==> config.mk <==
export PLATFORM = ihp-sg13g2
export DESIGN_NAME = fifo_wptr_full
export DESIGN_NICKNAME = d
export VERILOG_FILES = /design/src/rtl/fifo_pkg.sv /design/src/rtl/fifo_wptr_full.sv
export SDC_FILE = /design/constraint.sdc
export NUM_CORES = 1
export LEC_CHECK = 0
export BUFFER_PORTS_ARGS = -buffer_cell sg13g2_buf_2
export CAP_MARGIN = 10
export CORE_AREA = 24 24 87 90
export DETAILED_ROUTE_END_ITERATION = 8
export DIE_AREA = 0 0 111 114
export PLACE_DENSITY_LB_ADDON = 0.15
export SETUP_SLACK_MARGIN = 0.1
export SLEW_MARGIN = 20
export SYNTH_ARGS = -nofsm -noshare
export SYNTH_HDL_FRONTEND = slang
export SYNTH_SLANG_ARGS = --single-unit
==> constraint.sdc <==
create_clock -name clk -period 3.8 [get_ports clk]
set_clock_uncertainty 0.1 [all_clocks]
set_input_delay 0.38 -clock clk [delete_from_list [all_inputs] [get_ports clk]]
set_output_delay 0.38 -clock clk [all_outputs]
set_load 0.01 [all_outputs]
==> src/rtl/fifo_pkg.sv <==
// Shared Gray/binary pointer helpers for the async FIFO write- and read-side stages.
// Callers zero-extend narrower pointers to PTR_MAX_W and truncate the result back.
package fifo_pkg;

  localparam int PTR_MAX_W = 32;

  function automatic logic [PTR_MAX_W-1:0] bin2gray(input logic [PTR_MAX_W-1:0] bin);
    return bin ^ (bin >> 1);
  endfunction

  // Leading zeros from zero-extension leave the prefix XOR unchanged.
  function automatic logic [PTR_MAX_W-1:0] gray2bin(input logic [PTR_MAX_W-1:0] gray);
    logic [PTR_MAX_W-1:0] bin;
    bin[PTR_MAX_W-1] = gray[PTR_MAX_W-1];
    for (int i = PTR_MAX_W - 2; i >= 0; i--) begin
      bin[i] = bin[i+1] ^ gray[i];
    end
    return bin;
  endfunction

endpackage

==> src/rtl/fifo_wptr_full.sv <==
// Write-domain pointer/status stage of the async FIFO: write pointer, Gray pointer for
// the read-side synchronizers, and registered full / almost-full / level / overflow.
module fifo_wptr_full
  import fifo_pkg::*;
#(
  parameter int ADDR_W       = 4,
  parameter int AFULL_THRESH = 12
) (
  input  logic              clk,
  input  logic              rst_n,
  input  logic              i_wr_en,
  input  logic [ADDR_W:0]   i_rptr_gray_sync,
  input  logic              i_clr_overflow,
  output logic              o_mem_we,
  output logic [ADDR_W-1:0] o_wr_addr,
  output logic [ADDR_W:0]   o_wptr_gray,
  output logic              o_full,
  output logic              o_afull,
  output logic [ADDR_W:0]   o_wr_level,
  output logic              o_overflow
);

  localparam int PW = ADDR_W + 1;

  logic [PW-1:0] wbin_reg;
  logic [PW-1:0] wbin_next;
  logic [PW-1:0] wgray_reg;
  logic [PW-1:0] wgray_next;
  logic [PW-1:0] rbin;
  logic [PW-1:0] full_gray;
  logic [PW-1:0] level_reg;
  logic [PW-1:0] level_next;
  logic          full_reg;
  logic          full_next;
  logic          afull_reg;
  logic          afull_next;
  logic          overflow_reg;
  logic          overflow_next;

  assign o_mem_we = i_wr_en & ~full_reg;

  // Write pointer advance and read-pointer observation are folded into one next state,
  // so a simultaneous write and read-side free both land on the same edge.
  always_comb begin
    wbin_next  = wbin_reg + PW'(o_mem_we);
    wgray_next = PW'(bin2gray(PTR_MAX_W'(wbin_next)));
    rbin       = PW'(gray2bin(PTR_MAX_W'(i_rptr_gray_sync)));
    // Full when the write pointer is exactly one lap ahead: top two Gray bits inverted.
    full_gray  = {~i_rptr_gray_sync[PW-1:PW-2], i_rptr_gray_sync[PW-3:0]};
    full_next  = (wgray_next == full_gray);
    level_next = wbin_next - rbin;
    afull_next = (level_next >= PW'(AFULL_THRESH));
  end

  // A write attempted while full takes priority over a same-cycle clear.
  always_comb begin
    overflow_next = overflow_reg;
    if (i_wr_en && full_reg) begin
      overflow_next = 1'b1;
    end else if (i_clr_overflow) begin
      overflow_next = 1'b0;
    end
  end

  always_ff @(posedge clk or negedge rst_n) begin
    if (!rst_n) begin
      wbin_reg     <= '0;
      wgray_reg    <= '0;
      full_reg     <= 1'b0;
      afull_reg    <= 1'b0;
      level_reg    <= '0;
      overflow_reg <= 1'b0;
    end else begin
      wbin_reg     <= wbin_next;
      wgray_reg    <= wgray_next;
      full_reg     <= full_next;
      afull_reg    <= afull_next;
      level_reg    <= level_next;
      overflow_reg <= overflow_next;
    end
  end

  // The Gray pointer leaves straight from a flop so the crossing sees glitch-free bits.
  assign o_wr_addr   = wbin_reg[ADDR_W-1:0];
  assign o_wptr_gray = wgray_reg;
  assign o_full      = full_reg;
  assign o_afull     = afull_reg;
  assign o_wr_level  = level_reg;
  assign o_overflow  = overflow_reg;

endmodule

==> results.sh, run 1 <==
export IMPL_status="complete, no violations"
export IMPL_cp_depth=11
export IMPL_clock_power_share_pct=7.4
export IMPL_min_path_cells=2
export IMPL_initial_utilization_pct=54.2
export IMPL_antenna_found_initial=0
export IMPL_vdd_ir_drop_max_uv=2100
export IMPL_nWellTaps=0
export IMPL_synth_ff_type="dfrbpq_1"
export IMPL_portBuffers=26
export IMPL_cp_num_buf_inv=2
export IMPL_cp_common_cell="o21ai_1"
export IMPL_hpwl_um=2990
export IMPL_core_um2=3800
export IMPL_cts_tree="done"
export IMPL_ys_top_cells_by_area="dfrbpq_1, xnor2_1, o21ai_1"
export IMPL_grt_overflow=0
export IMPL_drive_gt1_share_pct=22.3
export IMPL_required_ns=3.76
export IMPL_gp_congestion=0.527
export IMPL_grt_usage_pct=4.42
export IMPL_die_area_um2=12700
export IMPL_synth_avg_cell_area_um2=16.0
export IMPL_startpoint_type="primary input"
export IMPL_timing_final_ws_setup_ns=1.74
export IMPL_ant_nets=0
export IMPL_grt_pass1_wl_um=6150
export IMPL_slew_headroom_pct=87.2
export IMPL_cts_htree_levels=2
export IMPL_power_switching_fraction_pct=35.4
export IMPL_fin_nets=174
export IMPL_yosysUniqueCellTypes=29
export IMPL_stdcell_count=166
export IMPL_synthesis_area_um2=2060
export IMPL_seqPwrFrac_pct=44.5
export IMPL_area_delta_synth_final_pct=12.0
export IMPL_rr_worst_depth=10
export IMPL_root_buffer="buf_2"
export IMPL_hold_buffers=0
export IMPL_internal_power_mw=0.596
export IMPL_drv_fanout=0
export IMPL_drc=0
export IMPL_clk_latency_ns=0.18
export IMPL_n_fill_cell=215
export IMPL_slew_viol_final=0
export IMPL_power_share_combinational_pct=48.1
export IMPL_cp_top_family="compound AO/OA/AOI/OAI gates"
export IMPL_cts_repair_resized=0
export IMPL_yosys_area_top_type="dfrbpq_1"
export IMPL_worst_pin_slew_ns=0.321
export IMPL_synth_most_common_cell="xnor2_1"
export IMPL_switchingPower_mw=0.327
export IMPL_cts_setup_buffers=0
export IMPL_clk_pin_slew_ns=0.06
export IMPL_min_path_type="reg2reg"
export IMPL_max_cap_viol_count=0
export IMPL_hold_viol_final=0
export IMPL_power_density_nw_per_um2=399
export IMPL_rsz0062_at_grt="no"
export IMPL_min_period_over_period_pct=54.2
export IMPL_fmaxAchievable_ghz=0.485
export IMPL_setup_tns_final_ns=0
export IMPL_post_place_ws_ns=1.60
export IMPL_drt_total_wl_um=3760
export IMPL_vias_per_cell=5.80
export IMPL_p_leak_nw=103
export IMPL_critPathMaxFanout=8
export IMPL_ys_top_cells_by_count="xnor2_1, dfrbpq_1, o21ai_1"
export IMPL_max_stage_delay_ns=0.31
export IMPL_ios=27
export IMPL_die_w_um=111
export IMPL_worst_ep_arrival_time_ns=2.02
export IMPL_fp_dieH_um=114
export IMPL_clockBufferDepth=2
export IMPL_ys_ff_latch=17
export IMPL_std_cell_rows=16
export IMPL_first_global_vias=984
export IMPL_placed_cells=158
export IMPL_synth_nets=138
export IMPL_synth_top_area_share_pct=40.4
export IMPL_path_class="in2reg"
export IMPL_clock_sinks=17
export IMPL_endpoint_kind="flop"
export IMPL_finalSetupViolCount=0
export IMPL_grt_max_degree=9
export IMPL_cts_buffers=5
export IMPL_ys_seq_area_share_pct=40.4
export IMPL_period_minus_slack_ns=2.06
export IMPL_slowest_stage="xnor2_1"
export IMPL_yosys_warnings=1
export IMPL_drtIter0Drc=92
export IMPL_antennaDiodeCount=0
export IMPL_cp_cell_sequence="buf_2 > xor2_1 > xnor2_1 > nand2b_1 > o21ai_1 > a221oi_1 > buf_1 > nor3_1 > a221oi_1 > o21ai_1 > o21ai_1"
export IMPL_vias=962
export IMPL_synthCells=129
export IMPL_drt_pass1_iterations=4
export IMPL_wl_per_cell_um=22.6
layout by cell type, fill, tap and decap left out, types with 8 or more instances in the layout:
master,Yosys,final
buf_2,0,31
xnor2_1,18,18
dfrbpq_1,17,17
o21ai_1,15,15
inv_1,11,14
a21oi_1,9,9
buf_1,0,9
nand2_1,8,8
nor2_1,8,8
metal layers:
metal	wire length, um	part of all wire, %	track usage, %	up-vias
Metal1	-	-	-	515
Metal2	2000	53	11.6	429
Metal3	1680	45	6.76	18
Metal4	76	2.0	0	0
Metal5	0	0	0	-
power by group through the flow:
stage | clock [mW] | sequential [mW] | combinational, mW
4_1_cts | 0.0702 | 0.411 | 0.448
3_3_place_gp | 0 | 0.412 | 0.435
2_1_floorplan | 0 | 0.426 | 0.316
5_1_grt | 0.0784 | 0.419 | 0.496
6_report | 0.0682 | 0.411 | 0.444
3_5_place_dp | 0 | 0.415 | 0.444
path summary, 6_finish.rpt:
kind	from	endpoint	slack [ns]
worst min-delay path	o_overflow	o_overflow	0.21
worst min register to register	o_overflow	o_overflow	0.21
worst max-delay path	i_rptr_gray_sync[3]	o_afull	1.74
worst max register to register	wbin_reg[1]	o_afull	1.97
min in group asynchronous	rst_n	o_wr_level[2]	0.31
max in group asynchronous	rst_n	o_overflow	2.79
worst reg2reg max path: cells and delay by family (launching register included):
family                    cells  stage delay [ns]
AOI/OAI and AO/OA             5             0.64
xor gates and xnor gates      1             0.10
buffers and inverters         2             0.33
DFF                           1             0.28
and+or+nand+nor               2             0.28
cell families after synthesis:
| family | after synthesis | synth area share [%] |
|---|---|---|
| AOI/OAI and AO/OA | 29 | 13.7 |
| xor gates and xnor gates | 22 | 15.5 |
| buffers and inverters | 18 | 8.80 |
| DFF | 17 | 40.4 |
| muxes | 6 | 5.45 |
| and+or+nand+nor | 37 | 16.2 |
per-stage QoR:
stage	util [%]	area, um2	hold WS [ns]	total power [mW]
2_1_floorplan	-	2060	0.202	0.742
3_3_place_gp	59.2	2250	0.194	0.847
3_5_place_dp	59.2	2250	0.195	0.858
4_1_cts	60.8	2310	0.210	0.930
5_1_grt	60.8	2310	0.237	0.993
6_report	60.8	2310	0.207	0.923
final cells by class:
cell class              instances  area (um2)  area share, %
inverters                      12        67.1           2.90
multi-input cells              94        1050           45.4
clock inverters                 3        16.3          0.706
repair buffers                 35         301           13.0
clock buffers                   5        45.4           1.96
flip-flops and latches         17         833           36.0
Power figures use the tool's default switching activity.
==> inputs of run 2 (changes only) <==
ABC_AREA = 1   (was default)
clock period = 2.04 ns   (was 3.8 ns; I/O delays follow)
==> run 2 against run 1 <==
Wire length down 27%. Sequential share of layout area up 7.8 points. Count of clock-buffer cells in the layout unchanged. Clock power up 88%. Setup slack worse by 1.2 ns. Non-clock buffer count down 7. Power up 62%. Global-route usage down 1.2 points. Cell area down 18%. Flip-flop and latch count unchanged. Critical path type is now reg2reg.
==> results.sh, run 2 <==
export IMPL_status="complete, no violations"
export IMPL_clk_latency_ns=0.19
export IMPL_clock_sinks=17
export IMPL_cts_htree_levels=2
export IMPL_ys_top_cells_by_area="dfrbpq_1, xnor2_1, nand2_1"
export IMPL_cts_tree="done"
export IMPL_startpoint_type="flop"
export IMPL_drive_gt1_share_pct=34.8
export IMPL_worst_ep_arrival_time_ns=1.42
export IMPL_min_path_type="in2reg"
export IMPL_cp_common_cell="nand2_2"
export IMPL_drv_fanout=0
export IMPL_fin_nets=140
export IMPL_die_w_um=111
export IMPL_slowest_stage="dfrbpq_1"
export IMPL_area_delta_synth_final_pct=19.7
export IMPL_max_stage_delay_ns=0.21
export IMPL_fmaxAchievable_ghz=0.688
export IMPL_yosys_warnings=1
export IMPL_min_period_over_period_pct=71.3
export IMPL_drc=0
export IMPL_antennaDiodeCount=0
export IMPL_std_cell_rows=16
export IMPL_metal4WireLength_um=11
export IMPL_gp_congestion=0.501
export IMPL_synth_nets=105
export IMPL_cts_buffers=5
export IMPL_synth_top_area_share_pct=52.5
export IMPL_ys_top_cells_by_count="dfrbpq_1, nand2_1, inv_1"
export IMPL_period_minus_slack_ns=1.45
export IMPL_first_global_vias=681
export IMPL_fin_util_pct=50.0
export IMPL_fp_dieH_um=114
export IMPL_wl_per_cell_um=20.7
export IMPL_max_cap_viol_count=0
export IMPL_core_um2=3800
export IMPL_hold_ws_ns=0.0614
export IMPL_ys_ff_latch=17
export IMPL_portBuffers=26
export IMPL_required_ns=2.01
export IMPL_synthCells=96
export IMPL_endpoint_kind="flop"
export IMPL_ys_seq_area_share_pct=52.5
export IMPL_nWellTaps=0
export IMPL_drt_pass1_iterations=4
export IMPL_initial_utilization_pct=41.7
export IMPL_placed_cells=124
export IMPL_setup_tns_final_ns=0
export IMPL_stdcell_count=132
export IMPL_worst_pin_slew_ns=0.240
export IMPL_ios=27
export IMPL_clockBufferDepth=2
export IMPL_grt_usage_pct=3.17
export IMPL_placed_area_um2=1840
export IMPL_wl_metal3_um=1330
export IMPL_grt_pass1_wl_um=4280
export IMPL_cp_cell_sequence="nor2b_2 > nand2_2 > xnor2_1 > xor2_1 > nand2_1 > nand2_2 > nand2_2 > nand2_2 > nand2_2 > nand3_1 > nand3_1"
export IMPL_hpwl_um=2310
export IMPL_vias=665
export IMPL_synthesis_area_um2=1590
export IMPL_hp_start="i_clr_overflow"
export IMPL_timing_rr_start="o_full"
export IMPL_clk_pin_slew_ns=0.05
export IMPL_ant_nets=0
export IMPL_p_leak_nw=128
export IMPL_final_common_cell="buf_2"
export IMPL_hold_path_end="o_overflow"
export IMPL_hold_viol_final=0
export IMPL_grt_max_degree=9
export IMPL_rsz0062_at_grt="no"
export IMPL_yosysUniqueCellTypes=17
export IMPL_synth_ff_type="dfrbpq_1"
export IMPL_cp_num_buf_inv=0
export IMPL_slew_viol_final=0
export IMPL_cts_repair_resized=0
export IMPL_layout_common_cells="buf_2, nand2_1, dfrbpq_1"
export IMPL_path_class="reg2reg"
export IMPL_vdd_ir_drop_max_uv=4600
export IMPL_rr_worst_depth=11
export IMPL_synth_avg_cell_area_um2=16.5
export IMPL_drtIter0Drc=24
export IMPL_cp_top_family="simple AND/OR/NAND/NOR gates"
export IMPL_critPathMaxFanout=5
export IMPL_antenna_found_initial=0
export IMPL_ff2ff_setup_slack_ns=0.59
export IMPL_fin_area_um2=1900
export IMPL_yosys_area_top_type="dfrbpq_1"
export IMPL_vias_per_cell=5.04
export IMPL_hold_buffers=0
export IMPL_slew_headroom_pct=90.4
export IMPL_grt_overflow=0
export IMPL_cts_setup_buffers=0
export IMPL_min_path_cells=2
export IMPL_power_density_nw_per_um2=787
export IMPL_root_buffer="buf_2"
export IMPL_finalSetupViolCount=0
export IMPL_die_area_um2=12700
export IMPL_wl_metal2_um=1390
export IMPL_r2r_end="o_afull"
export IMPL_drt_total_wl_um=2730
## run 2: cell types whose count changed after synthesis, moves of 4 or more
| cell | before | now |
|---|---|---|
| a21oi_1 | 9 | 1 |
| mux2_1 | 4 | 0 |
| nand2_1 | 8 | 17 |
| nand2_2 | 0 | 11 |
| nand3_1 | 3 | 10 |
| nor2_1 | 8 | 0 |
| o21ai_1 | 15 | 3 |
| xnor2_1 | 18 | 11 |
## run 2: logic make-up (layout without fill, tap and decap cells)
logic type | count (synthesis) | in the layout | share of synthesized area (%)
buf+inv | 14 | 50 | 5.26
compound gates | 4 | 4 | 2.29
flops | 17 | 17 | 52.5
xor+xnor | 16 | 16 | 14.6
simple gates | 45 | 45 | 25.4
## run 2: how the worst max path moves through the flow
stage               depth (start not counted)  endpoint  startpoint  slack, ns
finish                                     11   o_afull      o_full       0.59
global route                               11   o_afull      o_full       0.43
CTS                                        11   o_afull      o_full       0.56
detailed placement                         12   o_afull     i_wr_en       0.47
global placement                           12   o_afull     i_wr_en       0.51
floorplan                                  11   o_afull     i_wr_en       0.67
## run 2: metrics by stage
step	power, mW	setup WS, ns
after floorplan	1.17	0.666
after global placement	1.38	0.509
after detailed placement	1.40	0.466
after CTS	1.52	0.564
after global routing	1.61	0.429
final	1.49	0.586
## run 2: final cells by class
class,count,area [um2]
clock buffers,5,45.4
clock inverters,3,16.3
fillers,229,1900
inverters,14,83.5
multi-input cells,65,671
flip-flops and latches,17,833
repair buffers,28,250
## run 2: power breakdown
| group | internal (mW) | switching (mW) |
|---|---|---|
| Sequential | 0.696 | 0.0450 |
| Combinational | 0.281 | 0.345 |
| Clock | 0.0530 | 0.0747 |
## run 2: per-layer routing
| layer | track usage (%) | share of wire [%] |
|---|---|---|
| Metal2 | 7.64 | 51 |
| Metal3 | 5.34 | 49 |
| Metal4 | 0 | 0.40 |
| Metal5 | 0 | 0 |
==> inputs of run 3 (changes only) <==
clock period = 1.5 ns   (was 2.04 ns; I/O delays follow)
==> run 3 against run 2 <==
First-iteration DRC count grew to 3.8 times the previous value. Critical path type unchanged. Flip-flop and latch count is the same. Maximum frequency grew 8.4%. Sequential share of layout area shrank 2.1 points. Critical path depth is the same. Non-clock buffer count grew 10.
==> results.sh, run 3 (synthesis gave the netlist of run 2 again) <==
export IMPL_p_leak_nw=120
export IMPL_clock_sinks=17
export IMPL_cts_tree="done"
export IMPL_hpwl_um=2430
export IMPL_wl_metal3_um=1390
export IMPL_seq_area_um2=835
export IMPL_clock_power_share_pct=8.3
export IMPL_n_fill_cell=242
export IMPL_status="complete, no violations"
export IMPL_ios=27
export IMPL_fin_area_um2=2000
export IMPL_drt_total_wl_um=3010
export IMPL_nWellTaps=0
export IMPL_fin_nets=150
export IMPL_vias_per_cell=5.02
export IMPL_clk_latency_ns=0.19
export IMPL_internal_power_mw=1.46
export IMPL_die_w_um=111
export IMPL_setup_tns_final_ns=0
export IMPL_placed_area_um2=1870
export IMPL_initial_utilization_pct=41.7
export IMPL_switchingPower_mw=0.679
export IMPL_antennaDiodeCount=0
export IMPL_period_minus_slack_ns=1.34
export IMPL_worst_ep_arrival_time_ns=1.31
export IMPL_hold_viol_final=0
export IMPL_ff2ff_setup_slack_ns=0.16
export IMPL_endpoint_kind="flop"
export IMPL_post_place_ws_ns=-0.000262
export IMPL_critPathMaxFanout=3
export IMPL_fin_util_pct=52.6
export IMPL_min_period_over_period_pct=89.4
export IMPL_layout_common_cells="buf_2, dfrbpq_1, nand2_2, nand2_1, inv_1"
export IMPL_crit_end="o_full"
export IMPL_grt_pass1_wl_um=4620
export IMPL_cts_htree_levels=2
export IMPL_drc=0
export IMPL_path_class="reg2reg"
export IMPL_fmaxAchievable_ghz=0.745
export IMPL_vdd_ir_drop_max_uv=9410
export IMPL_required_ns=1.47
export IMPL_max_cap_viol_count=0
export IMPL_die_area_um2=12700
export IMPL_antenna_found_initial=0
export IMPL_worst_pin_slew_ns=0.205
export IMPL_timing_final_ws_setup_ns=0.159
export IMPL_multi_input_area_um2=682
export IMPL_gp_congestion=0.511
export IMPL_power_switching_fraction_pct=31.8
export IMPL_min_path_cells=3
export IMPL_rsz0062_at_grt="yes"
export IMPL_area_delta_synth_final_pct=26.1
export IMPL_portBuffers=26
export IMPL_wl_metal2_um=1570
export IMPL_power_share_combinational_pct=44.4
export IMPL_vias=713
export IMPL_ant_nets=0
export IMPL_clockBufferDepth=2
export IMPL_finalSetupViolCount=0
export IMPL_r2r_end="o_full"
export IMPL_drt_pass1_iterations=4
export IMPL_cts_buffers=5
export IMPL_final_common_cell="buf_2"
export IMPL_timing_rr_start="o_full"
export IMPL_wl_per_cell_um=21.2
export IMPL_grt_overflow=0
export IMPL_power_density_nw_per_um2=1070
export IMPL_grt_max_degree=9
export IMPL_drv_fanout=0
export IMPL_root_buffer="buf_2"
export IMPL_slew_viol_final=0
export IMPL_drive_gt1_share_pct=38.0
export IMPL_clk_pin_slew_ns=0.06
export IMPL_fp_dieH_um=114
export IMPL_min_path_type="in2reg"
export IMPL_rr_worst_depth=11
export IMPL_slew_headroom_pct=91.8
export IMPL_first_global_vias=733
export IMPL_worstSetupStartpoint="o_full"
export IMPL_core_um2=3800
export IMPL_metal4WireLength_um=42
export IMPL_seqPwrFrac_pct=47.3
export IMPL_std_cell_rows=16
export IMPL_startpoint_type="flop"
export IMPL_drtIter0Drc=91
export IMPL_grt_usage_pct=3.53
-- run 3: cell count changes in the layout (fill, tap and decap cells not counted), sizes merged --
cell / change
buf: +9
dlygate4sd3: +1
-- run 3: cell type report --
cell class,instances,area share (%)
Clock buffer,5,2.27
Clock inverter,3,0.816
Inverter,14,4.35
Multi-Input combinational cell,65,34.1
Sequential cell,17,41.7
Timing Repair Buffer,38,16.8
-- run 3: how the worst min path moves through the flow --
stage,from,endpoint,slack (ns)
final,i_wr_en,o_overflow,0.03
after CTS,i_wr_en,o_overflow,0.02
after detailed placement,o_overflow,o_overflow,0.19
after global placement,o_overflow,o_overflow,0.18
after floorplan,i_clr_overflow,o_overflow,0.13
after global routing,i_wr_en,o_overflow,0.007
-- run 3: metal layers --
metal / global-route usage (%) / up-vias / part of all wire (%)
Metal1: - / 400 / -
Metal2: 8.37 / 303 / 52
Metal3: 6.02 / 10 / 46
Metal4: 0 / 0 / 1.4
Metal5: 0 / - / 0
-- run 3: critical path, stage by stage (launching register included) --
cell and delay, ns:
dfrbpq_2 0.21, nor2b_2 0.08, nand2_2 0.07, nor2b_1 0.06, inv_1 0.05, nor2_2 0.06, nand2_1 0.10, xnor2_1 0.14
xnor2_1 0.12, inv_1 0.07, nand3_1 0.08, nor3_1 0.08
-- run 3: timing repair --
| action | CTS | global route |
|---|---|---|
| resized for setup | 0 | 8 |
| endpoints found under the setup margin | 0 | 4 |
| hold endpoints to repair | 1 | 0 |
| hold buffers | 1 | 0 |
| setup buffers | 0 | 5 |
-- run 3: per-stage QoR --
stage	hold WS, ns	instances	power, mW
floorplan	0.131	96	1.59
global placement	0.181	128	1.92
detailed placement	0.189	128	1.93
CTS	0.0208	137	2.11
global route	0.00748	142	2.31
finish	0.0310	142	2.13
-- run 3: power groups by stage --
stage	clock network, mW	logic (mW)	registers [mW]
5_1_grt	0.202	1.08	1.03
2_1_floorplan	0	0.532	1.06
3_3_place_gp	0	0.899	1.02
3_5_place_dp	0	0.911	1.02
4_1_cts	0.181	0.917	1.01
6_report	0.177	0.947	1.01
